**config.mk**
```make
export PLATFORM = asap7
export DESIGN_NAME = rs_scheduler_flat
export DESIGN_NICKNAME = d
export VERILOG_FILES = /design/src/rtl/rs_scheduler_if.sv /design/src/rtl/rs_scheduler.sv /design/src/flat_wrapper.sv
export SDC_FILE = /design/constraint.sdc
export NUM_CORES = 1
export LEC_CHECK = 0
export BUFFER_PORTS_ARGS = -buffer_cell BUFx2_ASAP7_75t_R
export CAP_MARGIN = 20
export CORE_ASPECT_RATIO = 0.8
export CORE_MARGIN = 1
export CORE_UTILIZATION = 35
export CORNER = WC
export CTS_CLUSTER_SIZE = 8
export DETAILED_ROUTE_END_ITERATION = 7
export PLACE_DENSITY = 0.7
export RECOVER_POWER = 25
export SLEW_MARGIN = 20
export SYNTH_ARGS = -nofsm -noshare
export SYNTH_HDL_FRONTEND = slang
export SYNTH_SLANG_ARGS = --single-unit
```
**constraint.sdc**
```tcl
# times in ps, capacitances in fF
create_clock -name clk_in -period 678 [get_ports clk_in]
set_clock_uncertainty 5 [all_clocks]
set_input_delay 101.7 -clock clk_in [delete_from_list [all_inputs] [get_ports clk_in]]
set_output_delay 101.7 -clock clk_in [all_outputs]
set_load 3 [all_outputs]
```
**src/rtl/rs_scheduler_if.sv**
```systemverilog
// Issue/dispatch handshake bundle between the issue stage, the reservation
// station and the scheduler. Signal names match the scheduler's port list.
interface rs_scheduler_if #(
  parameter int RS_SIZE = 16,
  parameter int IDX_W   = 4
);
  logic               rdy_in;
  logic               issue_req_in;
  logic               issue_grant_out;
  logic [IDX_W-1:0]   rs_pos_out;
  logic               rs_full_out;
  logic [RS_SIZE-1:0] ready_vec_in;
  logic               ex_stall_in;
  logic               dispatch_en_out;
  logic [IDX_W-1:0]   dispatch_pos_out;
  logic [RS_SIZE-1:0] busy_vec_out;
  logic [IDX_W:0]     count_out;
  logic               clear_branch_in;

  modport master (
    output rdy_in, issue_req_in, ready_vec_in, ex_stall_in, clear_branch_in,
    input  issue_grant_out, rs_pos_out, rs_full_out, dispatch_en_out,
           dispatch_pos_out, busy_vec_out, count_out
  );

  modport slave (
    input  rdy_in, issue_req_in, ready_vec_in, ex_stall_in, clear_branch_in,
    output issue_grant_out, rs_pos_out, rs_full_out, dispatch_en_out,
           dispatch_pos_out, busy_vec_out, count_out
  );
endinterface

```
**src/rtl/rs_scheduler.sv**
```systemverilog
// Reservation-station allocator and single-issue dispatch selector.
// Define RS_AGE_ORDER_EN for oldest-first dispatch; default is lowest index first.
module rs_scheduler #(
  parameter int RS_SIZE = 16,
  parameter int IDX_W   = 4
) (
  input  logic          clk_in,
  input  logic          rst_n_in,
  rs_scheduler_if.slave bus
);

  localparam logic [IDX_W:0] CNT_FULL = (IDX_W+1)'(RS_SIZE);
  localparam logic [IDX_W:0] CNT_ONE  = (IDX_W+1)'(1);

  logic [RS_SIZE-1:0] r_busy;
  logic [IDX_W:0]     r_count;
  logic               r_disp_en;
  logic [IDX_W-1:0]   r_disp_pos;

  logic               w_full;
  logic               w_grant;
  logic               w_dispatch;
  logic [IDX_W-1:0]   w_free_pos;
  logic [IDX_W-1:0]   w_sel_pos;
  logic [RS_SIZE-1:0] w_elig;
  logic [RS_SIZE-1:0] w_cand;
  logic [RS_SIZE-1:0] w_grant_oh;
  logic [RS_SIZE-1:0] w_disp_oh;
  logic [RS_SIZE-1:0] w_busy_nxt;

  assign w_full  = (r_count == CNT_FULL);
  assign w_grant = bus.issue_req_in & ~w_full & bus.rdy_in & ~bus.clear_branch_in;
  assign w_elig  = r_busy & bus.ready_vec_in;

  // NOTE: every always_comb output gets a default before any conditional
  // assignment, so no path leaves it unassigned and no latch is inferred.
  always_comb begin
    w_free_pos = '0;
    for (int i = RS_SIZE-1; i >= 0; i--) begin
      if (!r_busy[i]) w_free_pos = IDX_W'(i);
    end
  end

`ifdef RS_AGE_ORDER_EN
  // r_age[i][j] set: entry i was allocated before entry j.
  logic [RS_SIZE-1:0][RS_SIZE-1:0] r_age;

  always_comb begin
    w_cand = w_elig;
    for (int i = 0; i < RS_SIZE; i++) begin
      for (int j = 0; j < RS_SIZE; j++) begin
        if (w_elig[j] && r_age[j][i]) w_cand[i] = 1'b0;
      end
    end
  end

  // NOTE: the age matrix is reset like any other state; stale bits would
  // otherwise reorder the first dispatches after reset.
  always_ff @(posedge clk_in or negedge rst_n_in) begin
    if (!rst_n_in) begin
      r_age <= '0;
    end else if (bus.rdy_in) begin
      if (bus.clear_branch_in) begin
        r_age <= '0;
      end else if (w_grant) begin
        for (int j = 0; j < RS_SIZE; j++) begin
          r_age[w_free_pos][j] <= 1'b0;
          r_age[j][w_free_pos] <= r_busy[j];
        end
      end
    end
  end
`else
  assign w_cand = w_elig;
`endif

  always_comb begin
    w_sel_pos = '0;
    for (int i = RS_SIZE-1; i >= 0; i--) begin
      if (w_cand[i]) w_sel_pos = IDX_W'(i);
    end
  end

  assign w_dispatch = bus.rdy_in & ~bus.clear_branch_in & (|w_elig) & ~bus.ex_stall_in;
  assign w_grant_oh = RS_SIZE'(w_grant) << w_free_pos;
  assign w_disp_oh  = RS_SIZE'(w_dispatch) << w_sel_pos;
  // Granted and dispatched entries are disjoint: one is free, the other busy.
  assign w_busy_nxt = (r_busy | w_grant_oh) & ~w_disp_oh;

  // NOTE: sequential state uses non-blocking assignments so every register
  // samples pre-edge values regardless of statement order.
  always_ff @(posedge clk_in or negedge rst_n_in) begin
    if (!rst_n_in) begin
      r_busy     <= '0;
      r_count    <= '0;
      r_disp_en  <= 1'b0;
      r_disp_pos <= '0;
    end else if (bus.rdy_in) begin
      if (bus.clear_branch_in) begin
        r_busy    <= '0;
        r_count   <= '0;
        r_disp_en <= 1'b0;
      end else begin
        r_busy    <= w_busy_nxt;
        r_disp_en <= w_dispatch;
        if (w_dispatch) r_disp_pos <= w_sel_pos;
        if (w_grant && !w_dispatch) begin
          r_count <= r_count + CNT_ONE;
        end else if (!w_grant && w_dispatch) begin
          r_count <= r_count - CNT_ONE;
        end
      end
    end
  end

  assign bus.issue_grant_out  = w_grant;
  assign bus.rs_pos_out       = w_free_pos;
  assign bus.rs_full_out      = w_full;
  assign bus.dispatch_en_out  = r_disp_en;
  assign bus.dispatch_pos_out = r_disp_pos;
  assign bus.busy_vec_out     = r_busy;
  assign bus.count_out        = r_count;

endmodule

```
**src/flat_wrapper.sv**
```systemverilog
// flat-port wrapper written by rule: the top's interface ports become plain ports
module rs_scheduler_flat 
#(
  parameter int RS_SIZE = 16,
  parameter int IDX_W   = 4
)
  (clk_in, rst_n_in, bus_rdy_in, bus_issue_req_in, bus_ready_vec_in, bus_ex_stall_in, bus_clear_branch_in, bus_issue_grant_out, bus_rs_pos_out, bus_rs_full_out, bus_dispatch_en_out, bus_dispatch_pos_out, bus_busy_vec_out, bus_count_out);
  rs_scheduler_if #(.RS_SIZE(RS_SIZE), .IDX_W(IDX_W)) bus_i ();
  input  logic clk_in;
  input  logic rst_n_in;
  input wire logic [$bits(bus_i.rdy_in)-1:0] bus_rdy_in;
  input wire logic [$bits(bus_i.issue_req_in)-1:0] bus_issue_req_in;
  input wire logic [$bits(bus_i.ready_vec_in)-1:0] bus_ready_vec_in;
  input wire logic [$bits(bus_i.ex_stall_in)-1:0] bus_ex_stall_in;
  input wire logic [$bits(bus_i.clear_branch_in)-1:0] bus_clear_branch_in;
  output wire logic [$bits(bus_i.issue_grant_out)-1:0] bus_issue_grant_out;
  output wire logic [$bits(bus_i.rs_pos_out)-1:0] bus_rs_pos_out;
  output wire logic [$bits(bus_i.rs_full_out)-1:0] bus_rs_full_out;
  output wire logic [$bits(bus_i.dispatch_en_out)-1:0] bus_dispatch_en_out;
  output wire logic [$bits(bus_i.dispatch_pos_out)-1:0] bus_dispatch_pos_out;
  output wire logic [$bits(bus_i.busy_vec_out)-1:0] bus_busy_vec_out;
  output wire logic [$bits(bus_i.count_out)-1:0] bus_count_out;
  assign bus_i.rdy_in = bus_rdy_in;
  assign bus_i.issue_req_in = bus_issue_req_in;
  assign bus_i.ready_vec_in = bus_ready_vec_in;
  assign bus_i.ex_stall_in = bus_ex_stall_in;
  assign bus_i.clear_branch_in = bus_clear_branch_in;
  assign bus_issue_grant_out = bus_i.issue_grant_out;
  assign bus_rs_pos_out = bus_i.rs_pos_out;
  assign bus_rs_full_out = bus_i.rs_full_out;
  assign bus_dispatch_en_out = bus_i.dispatch_en_out;
  assign bus_dispatch_pos_out = bus_i.dispatch_pos_out;
  assign bus_busy_vec_out = bus_i.busy_vec_out;
  assign bus_count_out = bus_i.count_out;
  rs_scheduler #(.RS_SIZE(RS_SIZE), .IDX_W(IDX_W)) u_core (.clk_in(clk_in), .rst_n_in(rst_n_in), .bus(bus_i));
endmodule
```
==> results.yml, run 1 <==
place:
  placed_cell_area_um2: 40.62
  port_buffers: 53
  hpwl_um: 738.9
  gp_congestion: 0.6084
  dp_cells: 411
routing:
  wl_m4_um: 119
  via_per_inst: 7.406
  wl_m2_um: 368
  dr.pass1.iters: 4
  wl_per_cell_um: 2.210
  wl_m3_um: 410
  dr_total_vias: 3103
  ant_nets: 0
  routed_wirelength_um: 926
  drtIter0Drc: 69
  drcViolationCount: 0
die:
  coreArea_um2: 95.64
  die_area_um2: 142.9
  num_rows: 32
  fp.dieH_um: 10.89
  start_util_pct: 36.19
  io_pins: 54
  die_w_um: 13.12
power:
  p_per_area_nw_per_um2: 2536
  vdd_drop_max_v: 0.0007295
  clkPwrFrac_pct: 18.0
  power.switching_w: 0.00004643
  p_leak_nw: 513.6
  p_comb_share_pct: 48.3
  internal-power_w: 0.00005776
  netSwitchingFraction_pct: 44.35
  seq_power_share_pct: 33.7
final_layout:
  layoutNonFillerInstCount: 419
  syn_to_final_growth_pct: 19.29
  nets: 380
  drive_gt1_share_pct: 44.79
  antenna_cells: 0
  design_area_um2: 41.29
logic_synthesis:
  ys_types: 42
  ys_ff_latch: 26
  yosysWarnings: 1
  ys.flop_type: "DFFASRHQNx1"
  netlist_instances: 275
  syn_area_um2: 34.61
  async_flop_share_pct: 100.0
  seq_area_frac_synth_pct: 28.48
  syn_area_per_cell_um2: 0.1259
global_route:
  grt_pass1_vias: 2743
  track_usage_pct: 7.664
  grt_pass1_wl_mm: 1.425
  grt_max_degree: 27
  overflow: 0
clock_network:
  hold_buffers: 0
  insertion_delay_ps: 82
  clk_pin_slew_ps: 49
  cts_buffers: 3
  cts_root_buf: "BUFx4"
  tritoncts: "done"
  ctsResizeCount: 0
  htree_num_levels: 1
  post-cts-setup-buffers: 0
  clock_path_buffers: 2
  cts.sinks: 26
timing:
  period_needed_ps: 658.7
  fin_tns_setup_ps: 0
  setup_viol_count_final: 0
  fmax_mhz: 1518
  hold-worst-slack_ps: 38.41
  hold_viol: 0
  worstMarginPinSlew_ps: 184.0
  post-route-period-util_pct: 97.16
  slew_viol_final: 0
  slew_headroom_pct: 42.49
outcome:
  status: "finished, final reports clean"
worst_setup_path:
  worstPathRequired_ps: 728
  crit_type: "flop to flop"
  r2r_cells: 13
  start_kind: "flop"
  crit_arrival_ps: 709
  crit_path_end_kind: "flop"
  path_max_fanout: 6
job:
  drv_cap: 0
min_path:
  min_path_type: "input pin to async pin"
==> cell usage in the layout (no fill, tap or decap), types with 4 or more instances in the layout <==
cell	instances
DFFASRHQNx1	26
TIEHIx1	26
NAND2x1	13
OR3x1	18
AO22x2	6
NOR2x1	12
AND2x2	5
OR2x2	7
INVx1	24
AOI21x1	6
OA21x2	15
OAI21x1	14
AO21x1	17
AND3x1	4
INVx2	10
OA211x2	17
AO32x1	7
AOI22x1	6
OAI22x1	4
BUFx2	74
INVx3	7
==> Yosys cell counts, drive strengths merged (7+ instances only) <==
cell type	number	area, um^2
AO21	17	1.487
NOR2	12	1.050
OAI21	14	1.633
OA21	15	1.531
AO22	9	1.254
NAND2	13	1.137
OA211	17	1.983
INV	42	2.260
DFFASRHQN	26	9.856
OR2	7	0.6124
OR3	21	1.881
AO32	7	0.8165
BUF	23	2.129
==> cell families (layout without fill, tap and decap cells) <==
kind of cell | Yosys count | in the layout | synth area share (%)
AOI/OAI and AO/OA | 104 | 104 | 36.23
and+or+nand+nor | 76 | 76 | 20.81
buffers and inverters | 65 | 120 | 12.68
DFF | 26 | 26 | 28.48
adders and majority gates | 2 | 2 | 1.179
other | 1 | 26 | 0.1264
xor gates and xnor gates | 1 | 1 | 0.5055
==> state kept, by name, indices dropped and copies added (netlist names) <==
signal	cells
u_core.bus.dispatch_pos_out	4
u_core.bus.count_out	5
u_core.bus.dispatch_en_out	1
u_core.bus.busy_vec_out	16
==> area by class of cell <==
cell class	count	area, um^2
Clock buffer	3	0.3062
Clock inverter	1	0.07290
Fill cell	502	54.35
Inverter	42	2.260
Multi-Input combinational cell	183	20.40
Sequential cell	26	9.856
Tap cell	64	1.866
Tie cell	26	1.137
Timing Repair Buffer	74	5.395
==> power by group through the flow <==
stage / clock network, W / logic (W) / registers, W
floorplan: 0 / 0.0000364 / 0.0000354
global placement: 0 / 0.0000476 / 0.0000359
detailed placement: 0 / 0.0000484 / 0.0000360
CTS: 0.0000190 / 0.0000485 / 0.0000353
global route: 0.0000201 / 0.0000529 / 0.0000357
finish: 0.0000188 / 0.0000506 / 0.0000353
==> metrics by stage <==
stage               setup WS (ps)  utilization, %    power, W
global route              -0.2711           43.17   0.0001087
detailed placement          16.16           42.47  0.00008440
CTS                         10.87           42.87   0.0001028
floorplan                   1.284               -  0.00007179
global placement            33.65           42.47  0.00008355
finish                      19.25           43.17   0.0001047
==> per-layer routing <==
layer	track usage, %	part of all wire, %	up-vias
M2	19.80	40	1692
M1	-	-	1107
M5	1.966	2.9	0
M4	1.745	13	27
M7	0	0	-
M3	13.90	44	277
M6	0	0	0
==> critical path, stage by stage, from the launching register on <==
cell and delay (ps):
DFFASRHQNx1 119, INVx2 33, AO22x1 49, OR4x2 87, OAI21x1 32, AND2x4 39, FAx1 34, INVx1 37
FAx1 32, INVx1 34, NOR2x1 29, AO221x1 54, OAI21x1 13, AO22x1 35
==> worst paths after layout <==
kind / end / slack, ps / start
worst max register to register: u_core.bus.count_out[3]$_DFFE_PN0P_ / 19 / u_core.bus.busy_vec_out[15]$_DFFE_PN0P_
min in group clk_in: u_core.bus.count_out[4]$_DFFE_PN0P_ / 63 / bus_clear_branch_in
max in group asynchronous: u_core.bus.busy_vec_out[7]$_DFFE_PN0P_ / 585 / rst_n_in
worst min register to register: u_core.bus.dispatch_pos_out[1]$_DFFE_PN0P_ / 79 / u_core.bus.dispatch_pos_out[1]$_DFFE_PN0P_
worst max-delay path: u_core.bus.count_out[3]$_DFFE_PN0P_ / 19 / u_core.bus.busy_vec_out[15]$_DFFE_PN0P_
worst min-delay path: u_core.bus.dispatch_en_out$_DFFE_PN0P_ / 38 / rst_n_in
Power figures use the tool's default switching activity.
==> inputs of run 2 (changes only) <==
--- a/config.mk
+++ b/config.mk
@@ -9,11 +9,11 @@
 export CAP_MARGIN = 20
 export CORE_ASPECT_RATIO = 0.8
 export CORE_MARGIN = 1
-export CORE_UTILIZATION = 35
+export CORE_UTILIZATION = 51
 export CORNER = WC
 export CTS_CLUSTER_SIZE = 8
 export DETAILED_ROUTE_END_ITERATION = 7
-export PLACE_DENSITY = 0.7
+export PLACE_DENSITY = 0.91
 export RECOVER_POWER = 25
 export SLEW_MARGIN = 20
 export SYNTH_ARGS = -nofsm -noshare
==> run 2 against run 1 <==
Non-clock buffer count shrank 6. Setup slack better by 7.7 ps. Fmax is 1.2% higher. Global-route usage is 2.3 points higher. Count of clock-buffer cells in the layout is 1 higher. Register-to-register slack better by 8 ps. Routed wire length decreased by 8.1%. Final cell count shrank 4.3%. Final area is 1.9% lower. Clock power down 2%. Die area shrank 27%. Critical path depth unchanged. Critical path type unchanged. Largest cell class unchanged.
==> results.yml, run 2 (synthesis results as in run 1) <==
clock_network:
  htree_num_levels: 1
  hold_buffers: 0
  cts_root_buf: "BUFx2"
  cts.sinks: 26
  tritoncts: "done"
  post-cts-setup-buffers: 0
  ctsResizeCount: 0
  clk_pin_slew_ps: 70
  insertion_delay_ps: 77
  cts_buffers: 3
  clock_path_buffers: 2
power:
  seq_power_share_pct: 34.4
  p_per_area_nw_per_um2: 2519
  netSwitchingFraction_pct: 43.56
  p_comb_share_pct: 47.6
  internal-power_w: 0.00005709
  clkPwrFrac_pct: 18.0
  p_total_w: 0.0001020
  p_leak_nw: 502.3
  vdd_drop_max_v: 0.0009532
  power.switching_w: 0.00004446
timing:
  hold_viol: 0
  post-route-period-util_pct: 96.02
  slew_headroom_pct: 42.80
  period_needed_ps: 651.0
  worstMarginPinSlew_ps: 183.0
  rsz0062_at_grt: "false"
  fmax_mhz: 1536
  fin_tns_setup_ps: 0
  setup_viol_count_final: 0
  slew_viol_final: 0
worst_setup_path:
  worstPathRequired_ps: 732
  r2r_cells: 13
  crit_path_end_kind: "flop"
  slowest_stage: "DFFASRHQNx1"
  crit_family: "compound AO/OA/AOI/OAI gates"
  start_kind: "flop"
  crit_type: "flop to flop"
  max_stage_delay_ps: 126
  cp.depth: 13
  crit_arrival_ps: 705
  path_cells: "INVx2, AO22x2, OR4x2, OAI21x1, AND2x4, FAx1, INVx1, FAx1, INVx1, NOR2x1, AO221x1, OAI21x1, AO22x1"
  path_max_fanout: 6
  path_buf_inv: 3
final_layout:
  syn_to_final_growth_pct: 17.06
  antenna_cells: 0
  largest_reg_flops: 16
  post-route-util_pct: 62.87
  final_cell_mix: "BUFx2 (71), DFFASRHQNx1 (26), TIEHIx1 (26), INVx1 (24), OR3x1 (18)"
  layout_commonest_cell: "BUFx2"
  drive_gt1_share_pct: 43.84
  nets: 374
global_route:
  grt_pass1_vias: 2780
  track_usage_pct: 9.962
  overflow: 0
  grt_pass1_wl_mm: 1.334
  grt_max_degree: 27
routing:
  wl_m2_um: 280
  wl_per_cell_um: 2.122
  via_per_inst: 7.693
  wl_m3_um: 402
  ant_nets: 0
  top_layer: "M5"
  dr.pass1.iters: 4
  dr_total_vias: 3085
  wl_m4_um: 134
  routed_wirelength_um: 851
  drcViolationCount: 0
  drtIter0Drc: 122
die:
  coreArea_um2: 64.44
  num_rows: 26
  die_area_um2: 105.0
  die_w_um: 11.21
  fp.dieH_um: 9.368
  start_util_pct: 53.71
  io_pins: 54
place:
  port_buffers: 53
  hpwl_um: 678.4
  gp_congestion: 0.6067
min_path:
  min_path_type: "input pin to async pin"
job:
  drv_cap: 0
outcome:
  status: "finished, final reports clean"
run 2: cell count changes in the layout (fill, tap and decap cells not counted), sizes merged:
| cell | delta |
|---|---|
| INV | -1 |
| BUF | -5 |
run 2: worst paths after layout:
kind	startpoint	endpoint	slack (ps)
hold / removal	rst_n_in	u_core.bus.dispatch_en_out$_DFFE_PN0P_	39
setup / recovery	u_core.bus.busy_vec_out[6]$_DFFE_PN0P_	u_core.bus.count_out[3]$_DFFE_PN0P_	27
min in group clk_in	bus_clear_branch_in	u_core.bus.count_out[4]$_DFFE_PN0P_	64
setup reg to reg	u_core.bus.busy_vec_out[6]$_DFFE_PN0P_	u_core.bus.count_out[3]$_DFFE_PN0P_	27
hold reg to reg	u_core.bus.dispatch_pos_out[1]$_DFFE_PN0P_	u_core.bus.dispatch_pos_out[1]$_DFFE_PN0P_	79
max in group asynchronous	rst_n_in	u_core.bus.busy_vec_out[7]$_DFFE_PN0P_	586
run 2: final cells by class:
type,instances,area [um^2]
multi-input cells,183,20.40
repair buffers,68,4.957
flip-flops and latches,26,9.856
inverters,42,2.260
tie cells,26,1.137
well taps,52,1.516
fillers,353,23.93
clock buffers,4,0.3937
run 2: metrics by stage:
step	cells	hold WS (ps)	setup WS (ps)	instance area, um^2
final	401	39.20	26.95	40.52
after global routing	401	38.83	8.980	40.52
after CTS	401	40.39	31.91	40.52
after detailed placement	397	81.00	32.54	40.12
after global placement	397	78.48	43.49	40.12
after floorplan	300	68.45	1.284	35.84
run 2: per-layer routing:
| layer | GRT usage [%] | up-vias |
|---|---|---|
| M7 | 0 | - |
| M6 | 0 | 0 |
| M5 | 2.888 | 0 |
| M3 | 19.21 | 319 |
| M1 | - | 1096 |
| M4 | 2.998 | 43 |
| M2 | 23.52 | 1627 |
run 2: power by group through the flow:
stage	registers [W]	logic, W	clock network, W
6_report	0.0000351	0.0000486	0.0000184
5_1_grt	0.0000355	0.0000509	0.0000194
2_1_floorplan	0.0000354	0.0000364	0
3_3_place_gp	0.0000357	0.0000479	0
3_5_place_dp	0.0000358	0.0000483	0
4_1_cts	0.0000351	0.0000485	0.0000186
==> inputs of run 3 (changes only) <==
--- a/config.mk
+++ b/config.mk
@@ -6,8 +6,8 @@
 export NUM_CORES = 1
 export LEC_CHECK = 0
 export BUFFER_PORTS_ARGS = -buffer_cell BUFx2_ASAP7_75t_R
-export CAP_MARGIN = 20
-export CORE_ASPECT_RATIO = 0.8
+export CAP_MARGIN = 40
+export CORE_ASPECT_RATIO = 1.2
 export CORE_MARGIN = 1
 export CORE_UTILIZATION = 51
 export CORNER = WC
==> run 3 against run 2 <==
Routed wire length grew 1.5%. Non-clock buffer count grew 5. Total power shrank 2.0%. Sequential power shrank 2%. Sequential cell count is the same. Clock power shrank 15%. Final area grew 1.7%. Register-to-register slack lost 13 ps. Critical path depth is the same. Worst hold slack lost 2.7 ps. Via count shrank 1.3%. Die area is essentially flat. Critical path type unchanged. Largest cell class unchanged.
==> results.yml, run 3 (synthesis results as in run 1) <==
place:
  dp_cells: 412
  hpwl_um: 684.8
  port_buffers: 53
  place_ws_ps: 17.88
  gp_congestion: 0.6262
power:
  vdd_drop_max_v: 0.0006793
  p_per_area_nw_per_um2: 2429
  p_leak_nw: 510.1
worst_setup_path:
  crit_arrival_ps: 711
  path_max_fanout: 5
  r2r_cells: 13
  crit_type: "flop to flop"
  start_kind: "flop"
  worst_r2r_endpoint: "u_core.bus.count_out[3]$_DFFE_PN0P_"
  rrSetupSlack_ps: 14
  crit_start: "u_core.bus.busy_vec_out[15]$_DFFE_PN0P_"
  crit_path_end_kind: "flop"
  critPathCapture: "u_core.bus.count_out[3]$_DFFE_PN0P_"
  worstPathRequired_ps: 726
  r2r_start: "u_core.bus.busy_vec_out[15]$_DFFE_PN0P_"
die:
  start_util_pct: 52.13
  io_pins: 54
  coreArea_um2: 66.40
  num_rows: 33
  fp.dieH_um: 11.02
  die_area_um2: 104.9
  die_w_um: 9.520
timing:
  layout_setup_ws_ps: 14.39
  period_needed_ps: 663.6
  fmax_mhz: 1507
  slew_headroom_pct: 40.19
  slew_viol_final: 0
  post-route-period-util_pct: 97.88
  hold_viol: 0
  worstMarginPinSlew_ps: 191.4
  setup_viol_count_final: 0
clock_network:
  post-cts-setup-buffers: 0
  ctsResizeCount: 0
  htree_num_levels: 1
  cts.sinks: 26
  clock_path_buffers: 2
  cts_buffers: 3
  clk_pin_slew_ps: 74
  tritoncts: "done"
  insertion_delay_ps: 78
  hold_buffers: 0
  cts_root_buf: "BUFx2"
job:
  drv_cap: 0
final_layout:
  layoutNonFillerInstCount: 420
  multi_input_area_um2: 20.40
  drive_gt1_share_pct: 44.63
  final_cell_mix: "BUFx2 (76), DFFASRHQNx1 (26), TIEHIx1 (26), INVx1 (24), OR3x1 (18)"
  nets: 379
  fillCellCount: 360
  layout_commonest_cell: "BUFx2"
  syn_to_final_growth_pct: 19.00
  regArea_um2: 9.856
  antenna_cells: 0
  largest_reg_flops: 16
global_route:
  overflow: 0
  track_usage_pct: 10.07
  grt_pass1_wl_mm: 1.364
  grt_pass1_vias: 2829
  grt_max_degree: 27
routing:
  dr.pass1.iters: 3
  wl_m2_um: 265
  dr_total_vias: 3044
  ant_nets: 0
  wl_per_cell_um: 2.057
  drcViolationCount: 0
  routed_wirelength_um: 864
  wl_m3_um: 453
  via_per_inst: 7.248
  wl_m4_um: 117
  drtIter0Drc: 51
min_path:
  min_path_type: "input pin to async pin"
outcome:
  status: "finished, final reports clean"
-- run 3: how the worst min path moves through the flow --
stage / start / endpoint / slack [ps] / cells past startpoint
global route: rst_n_in / u_core.bus.busy_vec_out[7]$_DFFE_PN0P_ / 40 / 1
finish: rst_n_in / u_core.bus.busy_vec_out[7]$_DFFE_PN0P_ / 37 / 1
detailed placement: u_core.bus.dispatch_pos_out[1]$_DFFE_PN0P_ / u_core.bus.dispatch_pos_out[1]$_DFFE_PN0P_ / 79 / 1
CTS: rst_n_in / u_core.bus.busy_vec_out[2]$_DFFE_PN0P_ / 39 / 1
global placement: u_core.bus.dispatch_pos_out[1]$_DFFE_PN0P_ / u_core.bus.dispatch_pos_out[1]$_DFFE_PN0P_ / 79 / 1
floorplan: rst_n_in / u_core.bus.busy_vec_out[0]$_DFFE_PN0P_ / 68 / 0
-- run 3: where the power goes --
part	switching, W	internal [W]	leakage (nW)
Combinational	0.0000293	0.0000201	456
Sequential	0.00000468	0.0000298	50.2
Clock	0.0000115	0.00000417	3.89
Total	0.0000455	0.0000540	510
-- run 3: through the flow --
step                      hold slack, ps  TNS [ps]  util [%]  area (um^2)   power [W]
after CTS                          38.85         0     61.59        40.90   0.0001000
after floorplan                    68.45         0         -        35.84  0.00007179
final                              36.55         0     62.03        41.19   0.0001000
after global placement             78.54         0     61.16        40.61  0.00008370
after global routing               40.32    -3.427     62.03        41.19   0.0001031
after detailed placement           79.25         0     61.16        40.61  0.00008484
-- run 3: area by class of cell --
class                      count  share of cell area, %
clock buffer                   3                 0.5310
timing repair buffer          73                  12.92
inverter                      42                  5.487
sequential                    26                  23.93
clock inverter                 1                 0.1770
multi-input combinational    183                  49.52
tap                           66                  4.673
tie                           26                  2.761
-- run 3: layer usage --
metal | vias up | global-route usage, % | share of wire [%]
M1 | 1106 | - | -
M2 | 1611 | 21.76 | 31
M3 | 285 | 22.22 | 52
M4 | 42 | 1.978 | 14
M5 | 0 | 2.602 | 3.1
M6 | 0 | 0 | 0
M7 | - | 0 | 0
-- run 3: worst max-delay path, stage by stage (launching register included) --
cell and delay [ps]:
DFFASRHQNx1 126, INVx2 31, AO22x1 48, OR4x2 85, OAI21x1 32, AND2x4 39
FAx1 34, INVx1 36, FAx1 32, INVx1 35, NOR2x1 30, AO221x1 54
OAI21x1 13, AO22x1 36
